**config.mk**
```make
export PLATFORM = ihp-sg13g2
export DESIGN_NAME = mem_arbiter
export DESIGN_NICKNAME = d
export VERILOG_FILES = /design/src/rtl/mem_arbiter.sv
export SDC_FILE = /design/constraint.sdc
export NUM_CORES = 1
export LEC_CHECK = 0
export BUFFER_PORTS_ARGS = -buffer_cell sg13g2_buf_2
export CORE_MARGIN = 20
export CORE_UTILIZATION = 32
export CTS_BUF_LIST = sg13g2_buf_4
export DETAILED_ROUTE_END_ITERATION = 6
export GPL_ROUTABILITY_DRIVEN = 0
export GPL_TIMING_DRIVEN = 0
export HOLD_SLACK_MARGIN = 0.03
export SYNTH_ARGS = -nofsm -noshare
export SYNTH_HDL_FRONTEND = slang
export SYNTH_SLANG_ARGS = --single-unit
```
**constraint.sdc**
```tcl
create_clock -name clock -period 1.3 [get_ports clock]
set_input_delay 0.195 -clock clock [delete_from_list [all_inputs] [get_ports clock]]
set_output_delay 0.195 -clock clock [all_outputs]
set_load 0.01 [all_outputs]
```
**src/rtl/mem_arbiter.sv**
```systemverilog
// Two-port req/ack arbiter sharing one single-port memory between CPU and IO.
// Define ARB_ROUND_ROBIN_EN for round-robin tie breaking (default: CPU priority).
module mem_arbiter #(
    parameter int AW      = 16,
    parameter int DW      = 16,
    parameter int MEM_LAT = 1
) (
    input  logic          clock,
    input  logic          reset,
    input  logic          cpu_req,
    input  logic          cpu_we,
    input  logic [AW-1:0] cpu_addr,
    input  logic [DW-1:0] cpu_wdata,
    output logic [DW-1:0] cpu_rdata,
    output logic          cpu_ack,
    input  logic          io_req,
    input  logic          io_we,
    input  logic [AW-1:0] io_addr,
    input  logic [DW-1:0] io_wdata,
    output logic [DW-1:0] io_rdata,
    output logic          io_ack,
    output logic          mem_en,
    output logic          mem_we,
    output logic [AW-1:0] mem_addr,
    output logic [DW-1:0] mem_wdata,
    input  logic [DW-1:0] mem_rdata,
    output logic          busy
);

    typedef enum logic [1:0] {
        IDLE,
        ACCESS,
        DONE
    } state_t;

    localparam logic [2:0] LAT_M1 = 3'(MEM_LAT - 1);

    state_t        state_q, state_d;
    logic          owner_q, owner_d;
    logic          we_q, we_d;
    logic [2:0]    cnt_q, cnt_d;
    logic          mem_en_q, mem_en_d;
    logic          mem_we_q, mem_we_d;
    logic [AW-1:0] mem_addr_q, mem_addr_d;
    logic [DW-1:0] mem_wdata_q, mem_wdata_d;
    logic [DW-1:0] cpu_rdata_q, cpu_rdata_d;
    logic [DW-1:0] io_rdata_q, io_rdata_d;
    logic          cpu_ack_q, cpu_ack_d;
    logic          io_ack_q, io_ack_d;
    logic          busy_q, busy_d;
    logic          grant_io;
    logic          done_now;

    assign done_now = (state_q == ACCESS) && (cnt_q == 3'd0);

`ifdef ARB_ROUND_ROBIN_EN
    logic last_owner_q, last_owner_d;

    // On a tie the requester that did not own the last grant wins.
    assign grant_io = io_req & (~cpu_req | ~last_owner_q);

    always_comb begin
        last_owner_d = last_owner_q;
        if (done_now)
            last_owner_d = owner_q;
    end

    always_ff @(posedge clock) begin
        if (!reset)
            last_owner_q <= 1'b1;
        else
            last_owner_q <= last_owner_d;
    end
`else
    assign grant_io = ~cpu_req;
`endif

    always_comb begin
        state_d     = state_q;
        owner_d     = owner_q;
        we_d        = we_q;
        cnt_d       = cnt_q;
        mem_en_d    = 1'b0;
        mem_we_d    = 1'b0;
        mem_addr_d  = mem_addr_q;
        mem_wdata_d = mem_wdata_q;
        cpu_rdata_d = cpu_rdata_q;
        io_rdata_d  = io_rdata_q;
        cpu_ack_d   = 1'b0;
        io_ack_d    = 1'b0;
        unique case (state_q)
            IDLE: begin
                if (cpu_req || io_req) begin
                    owner_d     = grant_io;
                    we_d        = grant_io ? io_we : cpu_we;
                    mem_addr_d  = grant_io ? io_addr : cpu_addr;
                    mem_wdata_d = grant_io ? io_wdata : cpu_wdata;
                    cnt_d       = LAT_M1;
                    mem_en_d    = 1'b1;
                    mem_we_d    = we_d;
                    state_d     = ACCESS;
                end
            end
            ACCESS: begin
                if (cnt_q == 3'd0) begin
                    state_d = DONE;
                    if (!we_q) begin
                        if (owner_q)
                            io_rdata_d = mem_rdata;
                        else
                            cpu_rdata_d = mem_rdata;
                    end
                    if (owner_q)
                        io_ack_d = 1'b1;
                    else
                        cpu_ack_d = 1'b1;
                end else begin
                    cnt_d = cnt_q - 3'd1;
                end
            end
            DONE: begin
                state_d = IDLE;
            end
            default: begin
                state_d = IDLE;
            end
        endcase
        busy_d = (state_d != IDLE);
    end

    always_ff @(posedge clock) begin
        if (!reset) begin
            state_q     <= IDLE;
            owner_q     <= 1'b0;
            we_q        <= 1'b0;
            cnt_q       <= 3'd0;
            mem_en_q    <= 1'b0;
            mem_we_q    <= 1'b0;
            mem_addr_q  <= '0;
            mem_wdata_q <= '0;
            cpu_rdata_q <= '0;
            io_rdata_q  <= '0;
            cpu_ack_q   <= 1'b0;
            io_ack_q    <= 1'b0;
            busy_q      <= 1'b0;
        end else begin
            state_q     <= state_d;
            owner_q     <= owner_d;
            we_q        <= we_d;
            cnt_q       <= cnt_d;
            mem_en_q    <= mem_en_d;
            mem_we_q    <= mem_we_d;
            mem_addr_q  <= mem_addr_d;
            mem_wdata_q <= mem_wdata_d;
            cpu_rdata_q <= cpu_rdata_d;
            io_rdata_q  <= io_rdata_d;
            cpu_ack_q   <= cpu_ack_d;
            io_ack_q    <= io_ack_d;
            busy_q      <= busy_d;
        end
    end

    assign cpu_rdata = cpu_rdata_q;
    assign cpu_ack   = cpu_ack_q;
    assign io_rdata  = io_rdata_q;
    assign io_ack    = io_ack_q;
    assign mem_en    = mem_en_q;
    assign mem_we    = mem_we_q;
    assign mem_addr  = mem_addr_q;
    assign mem_wdata = mem_wdata_q;
    assign busy      = busy_q;

endmodule

```
==> results of run 1 <==
==> state kept, by name (all words and copies together), names as in the netlist <==
name / count
mem_en: 1
mem_wdata: 16
cpu_rdata: 16
we_q: 1
cpu_ack: 1
owner_q: 1
mem_addr: 16
mem_we: 1
busy: 1
io_rdata: 16
io_ack: 1
state_q: 2
cnt_q: 3
==> layer usage <==
layer | share of wire, % | global-route usage [%]
Metal5 | 0 | 0
Metal4 | 0.66 | 0
Metal3 | 50 | 11.7
Metal2 | 49 | 14.6
==> cell families after synthesis <==
family / Yosys count / synth area share, %
simple gates: 175 / 22.0
flops: 76 / 56.5
buf+inv: 33 / 7.25
compound gates: 34 / 4.68
other cells: 1 / 0.110
mux: 34 / 9.37
==> layout make-up <==
cell class / count / share of cell area (%)
Sequential cell: 76 / 41.3
Multi-Input combinational cell: 243 / 26.4
Timing Repair Buffer: 181 / 17.8
Tie cell: 76 / 6.12
Buffer: 29 / 5.06
Clock buffer: 17 / 2.74
Clock inverter: 4 / 0.242
Inverter: 4 / 0.242
==> worst max-delay path: cells and delay by family, from the launching register on <==
kind	cells	cell delay, ps
buffers and inverters	4	440
flip-flops	1	200
AND/OR/NAND/NOR	4	360
==> layout by cell type (no fill, tap or decap) <==
cell	netlist	layout
buf_2	7	165
dfrbpq_1	76	76
tiehi	1	76
nor2_1	73	72
o21ai_1	34	34
nor3_1	34	34
mux2_1	34	34
nand3_1	33	33
buf_1	5	27
buf_4	5	23
nand2_1	17	17
buf_8	12	12
inv_1	4	8
nand4_1	6	6
nand2b_1	3	3
and2_1	3	3
nor2_2	1	2
nor2b_2	1	1
nor2b_1	1	1
nor4_1	1	1
and3_1	1	1
and4_1	1	1
==> where the power goes <==
part | switching [mW] | internal [mW] | total, mW
Sequential | 0.0522 | 3.36 | 3.41
Combinational | 0.359 | 0.368 | 0.727
Clock | 0.531 | 0.485 | 1.02
Total | 0.942 | 4.21 | 5.16
==> worst max-delay path by stage <==
stage,endpoint,cells after the start,from
3_5_place_dp,we_q,9,cpu_req
4_1_cts,mem_addr[9],8,state_q[1]
6_report,mem_addr[4],8,state_q[1]
5_1_grt,mem_addr[4],8,state_q[1]
3_3_place_gp,io_rdata[14],5,reset
2_1_floorplan,cpu_rdata[10],5,state_q[0]
==> synth_stat cells (all sizes together) (2+ instances only) <==
cell type,instances,area (µm²)
dfrbpq,76,3720
nor2,74,541
mux2,34,617
nor3,34,308
o21ai,34,308
nand3,33,299
buf,29,455
nand2,17,123
nand4,6,65.3
inv,4,21.8
and2,3,27.2
nand2b,3,27.2
nor2b,2,21.8
==> stage by stage <==
step                power, mW  worst slack (ps)  area (µm²)
floorplan                3.85               454        7130
global placement         4.14               306        8520
detailed placement       4.18             -95.4        8710
CTS                      5.21              5.38        8980
global route             5.38             -4.87        9010
finish                   5.16               147        9010
==> what timing repair did <==
action                     CTS  global route
setup buffers                0             1
setup endpoints to repair   24            28
resized for setup            2             6
==> results_dict.tcl, run 1 <==
set metrics [dict create \
    run_status "finished, violations left" \
    failed_checks "fanout limit" \
    arrival_time_at_the_worst_endpoint_ps 1300 \
    min_period_over_period_pct 88.7 \
    drv_slew 0 \
    placeableCoreArea_mm2 0.0200 \
    yosys_most_used_dff "dfrbpq_1" \
    num_rows 37 \
    clock_tree.htree_level_count 4 \
    synth_seq_area_share_pct 56.5 \
    cpPeakStageDelay_ps 200 \
    finish.cell_count_without_fillers 630 \
    fin_worst_skew_ps 11.1 \
    cp-end-kind "flop" \
    fill_cell_instance_count_of_the_final_layout 1242 \
    remaining_overflow_grt 0 \
    die_width_um 183 \
    layout.core_utilization_pct 45.0 \
    synth_cell_type_count 22 \
    synth_area_per_cell_um2 18.7 \
    clk_path_buf_depth 2 \
    multi_input_area_mm2 0.00238 \
    worst_hold_path.endpoint "cpu_rdata[13]" \
    drive_gt1_share_pct 32.2 \
    vdd_drop_max_v 0.00425 \
    tap_cells 0 \
    initial_core_util_pct 32.9 \
    finalNetCount 714 \
    finalWirelength_um 16100 \
    global_route.usage.total_pct 6.51 \
    class_of_the_tightest_hold_or_removal_check "input pin to flop" \
    drt_first_iter_violations 105 \
    design.die.area_mm2 0.0337 \
    worst_setup_hold_path_clk_slew_ps 40 \
    via_count 3177 \
    post_synth_instance_area_mm2 0.00658 \
    syn-instance-count 353 \
    power_density_mw_per_mm2 573 \
    cts_hold_repair.buffers 0 \
    first_pass_iters 4 \
    routedLengthmetal2_um 7930 \
    die_y_um 183 \
    grt_pass1_vias 3531 \
    hold_violations 0 \
    fmax_ghz 0.868 \
    hold_ws_ps 98.9 \
    crit_path_start_kind "flop" \
    dpl.hpwl_um 13300 \
    placedCellCount 608 \
    cp_data_required_time_ps 1440 \
    num_antenna_cells 0 \
    timing.setup.critical_path_class "flop to flop" \
    avgViaCountPerCell 5.04 \
    metal4_wirelength_um 106 \
    post-route-min-period_ps 1150 \
    clock-sinks 76 \
    postRouteAntennaNets 0 \
    io-pin-count 155 \
    drv_cap 0 \
    worst_pin_slew_ps 239 \
    cts-buffers-inserted 17 \
    register_to_register_path_depth 8 \
    grt_antenna_before_repair 0 \
    worstHoldStart "mem_rdata[13]" \
    cts_root_cell "buf_4" \
    power.static_leakage_nw 731 \
    grt_pass1_wl_um 24200 \
    totalNegativeSetupSlack_ps 0 \
    yosysWarnings 1 \
    cell_with_the_largest_stage_delay_on_the_worst_path "dfrbpq_1" \
    clock_tree_from_tritoncts "built" \
    hold-path-cell-count 3 \
    path_cells "nor2_1, nor2b_1, buf_4, buf_4, buf_8, buf_2, nor2_1, nor3_1" \
    largest_net_degree_at_the_start_of_global_routing 17 \
    final-seq-area_mm2 0.00372 \
    worst_slew_margin_rel_pct 90.5 \
    drt-wirelength-per-cell_um 25.5 \
    drv_fanout 1 \
    rrSetupSlack_ps 150 \
    clock_latency_ps 290 \
    detailroute.wirelength.metal3_um 8060 \
    detail_route.drc_violations 0 \
    setup_violations 0 \
    flip_flop_and_latch_count_after_synthesis 76 \
    place.port_buffers 153 \
    crit-reg2reg-launch "state_q[1]" \
    worst_r2r_endpoint "mem_addr[4]" \
    crit_fanout 8 \
    area_growth_syn_to_layout_pct 36.8 \
]
Note: power is estimated with default switching activity, not from simulation.
==> inputs of run 2 (changes only) <==
--- a/config.mk
+++ b/config.mk
@@ -7,2 +7,3 @@
 export LEC_CHECK = 0
+export ABC_AREA = 1
 export BUFFER_PORTS_ARGS = -buffer_cell sg13g2_buf_2
==> constraint.sdc (replaced) <==
create_clock -name clock -period 1.3 [get_ports clock]
set_input_delay 0.13 -clock clock [delete_from_list [all_inputs] [get_ports clock]]
set_output_delay 0.13 -clock clock [all_outputs]
set_load 0.01 [all_outputs]
==> results_dict.tcl, run 2 <==
set metrics [dict create \
    dpl.hpwl_um 14500 \
    io-pin-count 155 \
    place.port_buffers 152 \
    via_count 3521 \
    synth_area_per_cell_um2 15.7 \
    drt_first_iter_violations 61 \
    drv_cap 0 \
    global_route.usage.total_pct 7.07 \
    totalNegativeSetupSlack_ps 0 \
    fin_worst_skew_ps 6.66 \
    pwr-share-clk_pct 18.1 \
    cpLargestDelayFamily "simple AND/OR/NAND/NOR gates" \
    seq_power_share_pct 63.7 \
    yosysMostFrequentCell "dfrbpq_1" \
    finalNetCount 795 \
    worst_slew_margin_rel_pct 91.4 \
    first_pass_iters 5 \
    power.internal_mw 4.46 \
    initial_core_util_pct 33.1 \
    die_y_um 184 \
    cp_data_required_time_ps 1470 \
    hold-path-cell-count 3 \
    clock_tree_from_tritoncts "built" \
    fin_total_pwr_mw 5.61 \
    cp-end-kind "flop" \
    worst_pin_slew_ps 215 \
    vdd_drop_max_v 0.0147 \
    post-synth-top-area-fraction_pct 55.9 \
    worst_setup_hold_path_clk_slew_ps 40 \
    cts_root_cell "buf_4" \
    num_rows 37 \
    netSwitchingPower_mw 1.15 \
    cts-buffers-inserted 17 \
    drv_fanout 1 \
    yosysWarnings 1 \
    clock-sinks 76 \
    top_layer "Metal4" \
    yosys_most_used_dff "dfrbpq_1" \
    placedCellCount 680 \
    synth.cells.most_frequent "dfrbpq_1, a21oi_1, nor2b_1, nand2_1, o21ai_1" \
    finish.cell_count_without_fillers 711 \
    syn-instance-count 423 \
    p_sw_share_pct 20.5 \
    power.static_leakage_nw 723 \
    setup_violations 0 \
    post_synth_instance_area_mm2 0.00666 \
    hold_violations 0 \
    detailroute.wirelength.metal3_um 8760 \
    run_status "finished, violations left" \
    layout.core_utilization_pct 45.7 \
    failed_checks "fanout limit" \
    num_antenna_cells 0 \
    power_density_mw_per_mm2 610 \
    synth_seq_area_share_pct 55.9 \
    critical_path_buf_inv_count 3 \
    largest_net_degree_at_the_start_of_global_routing 17 \
    crit_fanout 8 \
    area_growth_syn_to_layout_pct 38.3 \
    post-route-min-period_ps 1180 \
    flip_flop_and_latch_count_after_synthesis 76 \
    grt_antenna_before_repair 0 \
    mostFrequentLayoutCells "buf_2, tiehi, dfrbpq_1" \
    register_to_register_path_depth 9 \
    fill_cell_instance_count_of_the_final_layout 1274 \
    drv_slew 0 \
    postRouteAntennaNets 0 \
    drt-wirelength-per-cell_um 24.6 \
    arrival_time_at_the_worst_endpoint_ps 1350 \
    path_cells "nor2_2, nand2_2, nor3_2, buf_2, nand2_2, buf_2, buf_4, nand2b_1, nor2b_1" \
    cell_with_the_largest_stage_delay_on_the_worst_path "dfrbpq_2" \
    timing.setup.critical_path_class "flop to flop" \
    finalWirelength_um 17500 \
    routedLengthmetal2_um 8550 \
    clock_tree.htree_level_count 4 \
    synth_top_area_cell "dfrbpq_1" \
    mostFrequentLayoutCell "buf_2" \
    clk_path_buf_depth 2 \
    cp_num_cells 9 \
    grt_pass1_vias 3888 \
    die_width_um 184 \
    fmax_ghz 0.850 \
    comb_power_share_pct 18.2 \
    synth_cell_type_count 16 \
    cpPeakStageDelay_ps 200 \
    grt_setup_unrepaired "no" \
    avgViaCountPerCell 4.95 \
    synthTopCellsByArea "dfrbpq_1, a21oi_1, nor2b_1" \
    remaining_overflow_grt 0 \
    min_period_over_period_pct 90.5 \
    clock_latency_ps 290 \
    class_of_the_tightest_hold_or_removal_check "input pin to flop" \
    tap_cells 0 \
    crit_path_start_kind "flop" \
    drive_gt1_share_pct 26.9 \
    metal4_wirelength_um 166 \
    hold_ws_ps 64.8 \
    placeableCoreArea_mm2 0.0201 \
    detail_route.drc_violations 0 \
    grt_pass1_wl_um 26400 \
    design.die.area_mm2 0.0339 \
]
==> run 2: power by group through the flow <==
stage	clock [mW]	combinational (mW)	sequential, mW
2_1_floorplan	0	0.476	3.65
3_3_place_gp	0	0.917	3.61
3_5_place_dp	0	0.975	3.62
4_1_cts	1.06	0.996	3.58
5_1_grt	1.15	1.13	3.59
6_report	1.02	1.02	3.58
==> run 2: what timing repair did <==
action,4_1_cts,5_1_grt
gates resized for setup,4,14
hold buffers,0,1
hold endpoints to repair,0,1
setup endpoints to repair,44,50
pin swaps,3,2
setup buffers,6,4
==> run 2: path summary, 6_finish.rpt <==
check | startpoint | end | slack (ps)
worst max-delay path | cnt_q[0] | io_rdata[12] | 120
worst min-delay path | cpu_addr[6] | mem_addr[6] | 60
worst max register to register | cnt_q[0] | io_rdata[12] | 120
worst min register to register | cnt_q[0] | cnt_q[0] | 290
==> run 2: metal layers <==
metal   GRT usage, %  vias up
Metal5             0        -
Metal4             0        0
Metal3          12.5       30
Metal1             -     1941
Metal2          16.2     1550
==> run 2: logic make-up (layout without fill, tap and decap cells) <==
logic type,count (synthesis),after routing,synth area share [%]
DFF,76,76,55.9
and+or+nand+nor,185,185,24.2
buffers and inverters,57,270,5.59
other,1,76,0.109
AOI/OAI and AO/OA,104,104,14.2
==> run 2: per-stage QoR <==
stage / cell area, µm² / setup WS (ps)
detailed placement: 8800 / -162
global placement: 8580 / 11.6
floorplan: 7200 / 279
finish: 9210 / 124
CTS: 9130 / 32.5
global route: 9210 / 12.5
==> run 2: area by class of cell <==
class,instances,area [µm²],area share [%]
plain buffers,30,223,2.42
clock buffers,17,247,2.68
repair buffers,193,1730,18.8
multi-input cells,289,2570,27.9
clock inverters,4,21.8,0.236
tie cells,76,552,5.99
inverters,26,143,1.56
flip-flops and latches,76,3720,40.5
==> run 2: worst reg2reg max path, stage by stage, from the launching register on <==
cell,delay [ps]
dfrbpq_2,200
nor2_2,90
nand2_2,90
nor3_2,160
buf_2,120
nand2_2,60
buf_2,100
buf_4,90
nand2b_1,50
nor2b_1,90
==> inputs of run 3 (changes only) <==
Settings changed: ABC_AREA 1 to default.
==> results_dict.tcl, run 3 (synthesis results as in run 1) <==
set metrics [dict create \
    detailroute.wirelength.metal3_um 8100 \
    class_of_the_tightest_hold_or_removal_check "input pin to flop" \
    drv_slew 0 \
    drt-wirelength-per-cell_um 25.4 \
    num_rows 37 \
    fill_cell_instance_count_of_the_final_layout 1208 \
    failed_checks "fanout limit" \
    remaining_overflow_grt 0 \
    setup_violations 0 \
    multi_input_area_mm2 0.00238 \
    io-pin-count 155 \
    power.static_leakage_nw 723 \
    fin_worst_skew_ps 11.0 \
    global_route.usage.total_pct 6.57 \
    min_period_over_period_pct 97.1 \
    first_pass_iters 4 \
    cpPeakStageDelay_ps 360 \
    preCtsSetupSlack_ps -92.7 \
    hold_violations 0 \
    totalNegativeSetupSlack_ps 0 \
    clock-sinks 76 \
    post-route-min-period_ps 1260 \
    area_growth_syn_to_layout_pct 41.0 \
    crit_fanout 8 \
    detail_route.drc_violations 0 \
    critical-path-top-cell-by-count "buf_1" \
    finalWirelength_um 16400 \
    metal4_wirelength_um 119 \
    run_status "finished, violations left" \
    cts_root_cell "buf_4" \
    vdd_drop_max_v 0.00426 \
    num_antenna_cells 0 \
    die_y_um 183 \
    worst_setup_hold_path_clk_slew_ps 50 \
    dpl.hpwl_um 13300 \
    clock_tree_from_tritoncts "built" \
    postRouteAntennaNets 0 \
    final-seq-area_mm2 0.00372 \
    avgViaCountPerCell 5.02 \
    fmax_ghz 0.792 \
    clock_latency_ps 290 \
    mostFrequentLayoutCell "buf_2" \
    timing.setup.critical_path_class "input pin to flop" \
    cell_with_the_largest_stage_delay_on_the_worst_path "dlygate4sd3_1" \
    clk_path_buf_depth 2 \
    die_width_um 183 \
    routedLengthmetal2_um 8200 \
    design.die.area_mm2 0.0337 \
    drt_first_iter_violations 93 \
    arrival_time_at_the_worst_endpoint_ps 1420 \
    largest_net_degree_at_the_start_of_global_routing 17 \
    post-route-worst-setup-slack_ps 37.9 \
    via_count 3245 \
    cp_data_required_time_ps 1460 \
    place.port_buffers 153 \
    grt_pass1_wl_um 24500 \
    cp-end-kind "flop" \
    drv_fanout 1 \
    worst_pin_slew_ps 241 \
    grt_antenna_before_repair 0 \
    drive_gt1_share_pct 31.4 \
    placeableCoreArea_mm2 0.0200 \
    mostFrequentLayoutCells "buf_2, dfrbpq_1, tiehi" \
    crit_path_start_kind "input pin" \
    clock_tree.htree_level_count 4 \
    tap_cells 0 \
    finalNetCount 731 \
    power_density_mw_per_mm2 560 \
    cts-buffers-inserted 17 \
    drv_cap 0 \
    initial_core_util_pct 32.9 \
    path_cells "dlygate4sd3_1, buf_2, buf_1, buf_1, buf_2, buf_1, and4_1" \
    worst_slew_margin_rel_pct 90.4 \
    grt_pass1_vias 3593 \
]
## run 3: cell types whose count changed in the layout (fill, tap and decap cells not counted), sizes merged, moves of 3 or more
cell / previous run / this run
nor2b: 66 / 2
mux2: 0 / 34
nand2: 39 / 17
nor3: 4 / 34
and2: 0 / 3
nand2b: 33 / 3
a21oi: 69 / 0
inv: 30 / 8
nor2: 9 / 74
dlygate4sd3: 1 / 17
nand4: 0 / 6
buf: 239 / 227
## run 3: worst paths after layout
check                              startpoint             to  slack (ps)  cells past startpoint
worst max-delay path                    reset       cnt_q[2]          40                      7
worst min-delay path            cpu_wdata[15]  mem_wdata[15]         130                      4
worst max register to register       cnt_q[1]   cpu_rdata[4]         110                      6
worst min register to register        owner_q         io_ack         290                      1
## run 3: repair_timing
item | 4_1_cts | 5_1_grt
setup buffers | 0 | 1
resized for setup | 2 | 6
hold endpoints to repair | 18 | 8
hold buffers | 13 | 4
setup endpoints to repair | 24 | 29
## run 3: metal layers
metal | global-route usage [%] | share of wire, % | vias up
Metal1 | - | - | 1772
Metal2 | 14.9 | 50 | 1446
Metal5 | 0 | 0 | -
Metal4 | 0 | 0.72 | 0
Metal3 | 11.7 | 49 | 27
## run 3: stage by stage
stage / utilization (%) / power (mW) / cells / hold slack (ps) / area [µm²]
after CTS: 46.0 / 5.24 / 642 / 35.6 / 9200
after detailed placement: 43.6 / 4.18 / 608 / 280 / 8710
after global routing: 46.4 / 5.42 / 647 / 95.5 / 9280
after floorplan: - / 3.85 / 428 / 249 / 7130
after global placement: 42.6 / 4.14 / 581 / 275 / 8520
final: 46.4 / 5.19 / 647 / 133 / 9280
## run 3: where the power goes
| part | switching [mW] | total, mW | internal, mW |
|---|---|---|---|
| sequential | 0.0527 | 3.41 | 3.36 |
| clock | 0.533 | 1.02 | 0.485 |
| combinational | 0.366 | 0.761 | 0.395 |
## run 3: cell type report
type                    instances  share of cell area [%]
plain buffers                  29                    4.91
clock buffers                  17                    2.66
clock inverters                 4                   0.235
inverters                       4                   0.235
multi-input cells             243                    25.6
flip-flops and latches         76                    40.1
tie cells                      76                    5.94
repair buffers                198                    20.3
## run 3: critical path, delay by kind of cell
kind | cells | cell delay (ps)
AND/OR/NAND/NOR | 1 | 200
buffers and inverters | 6 | 1090
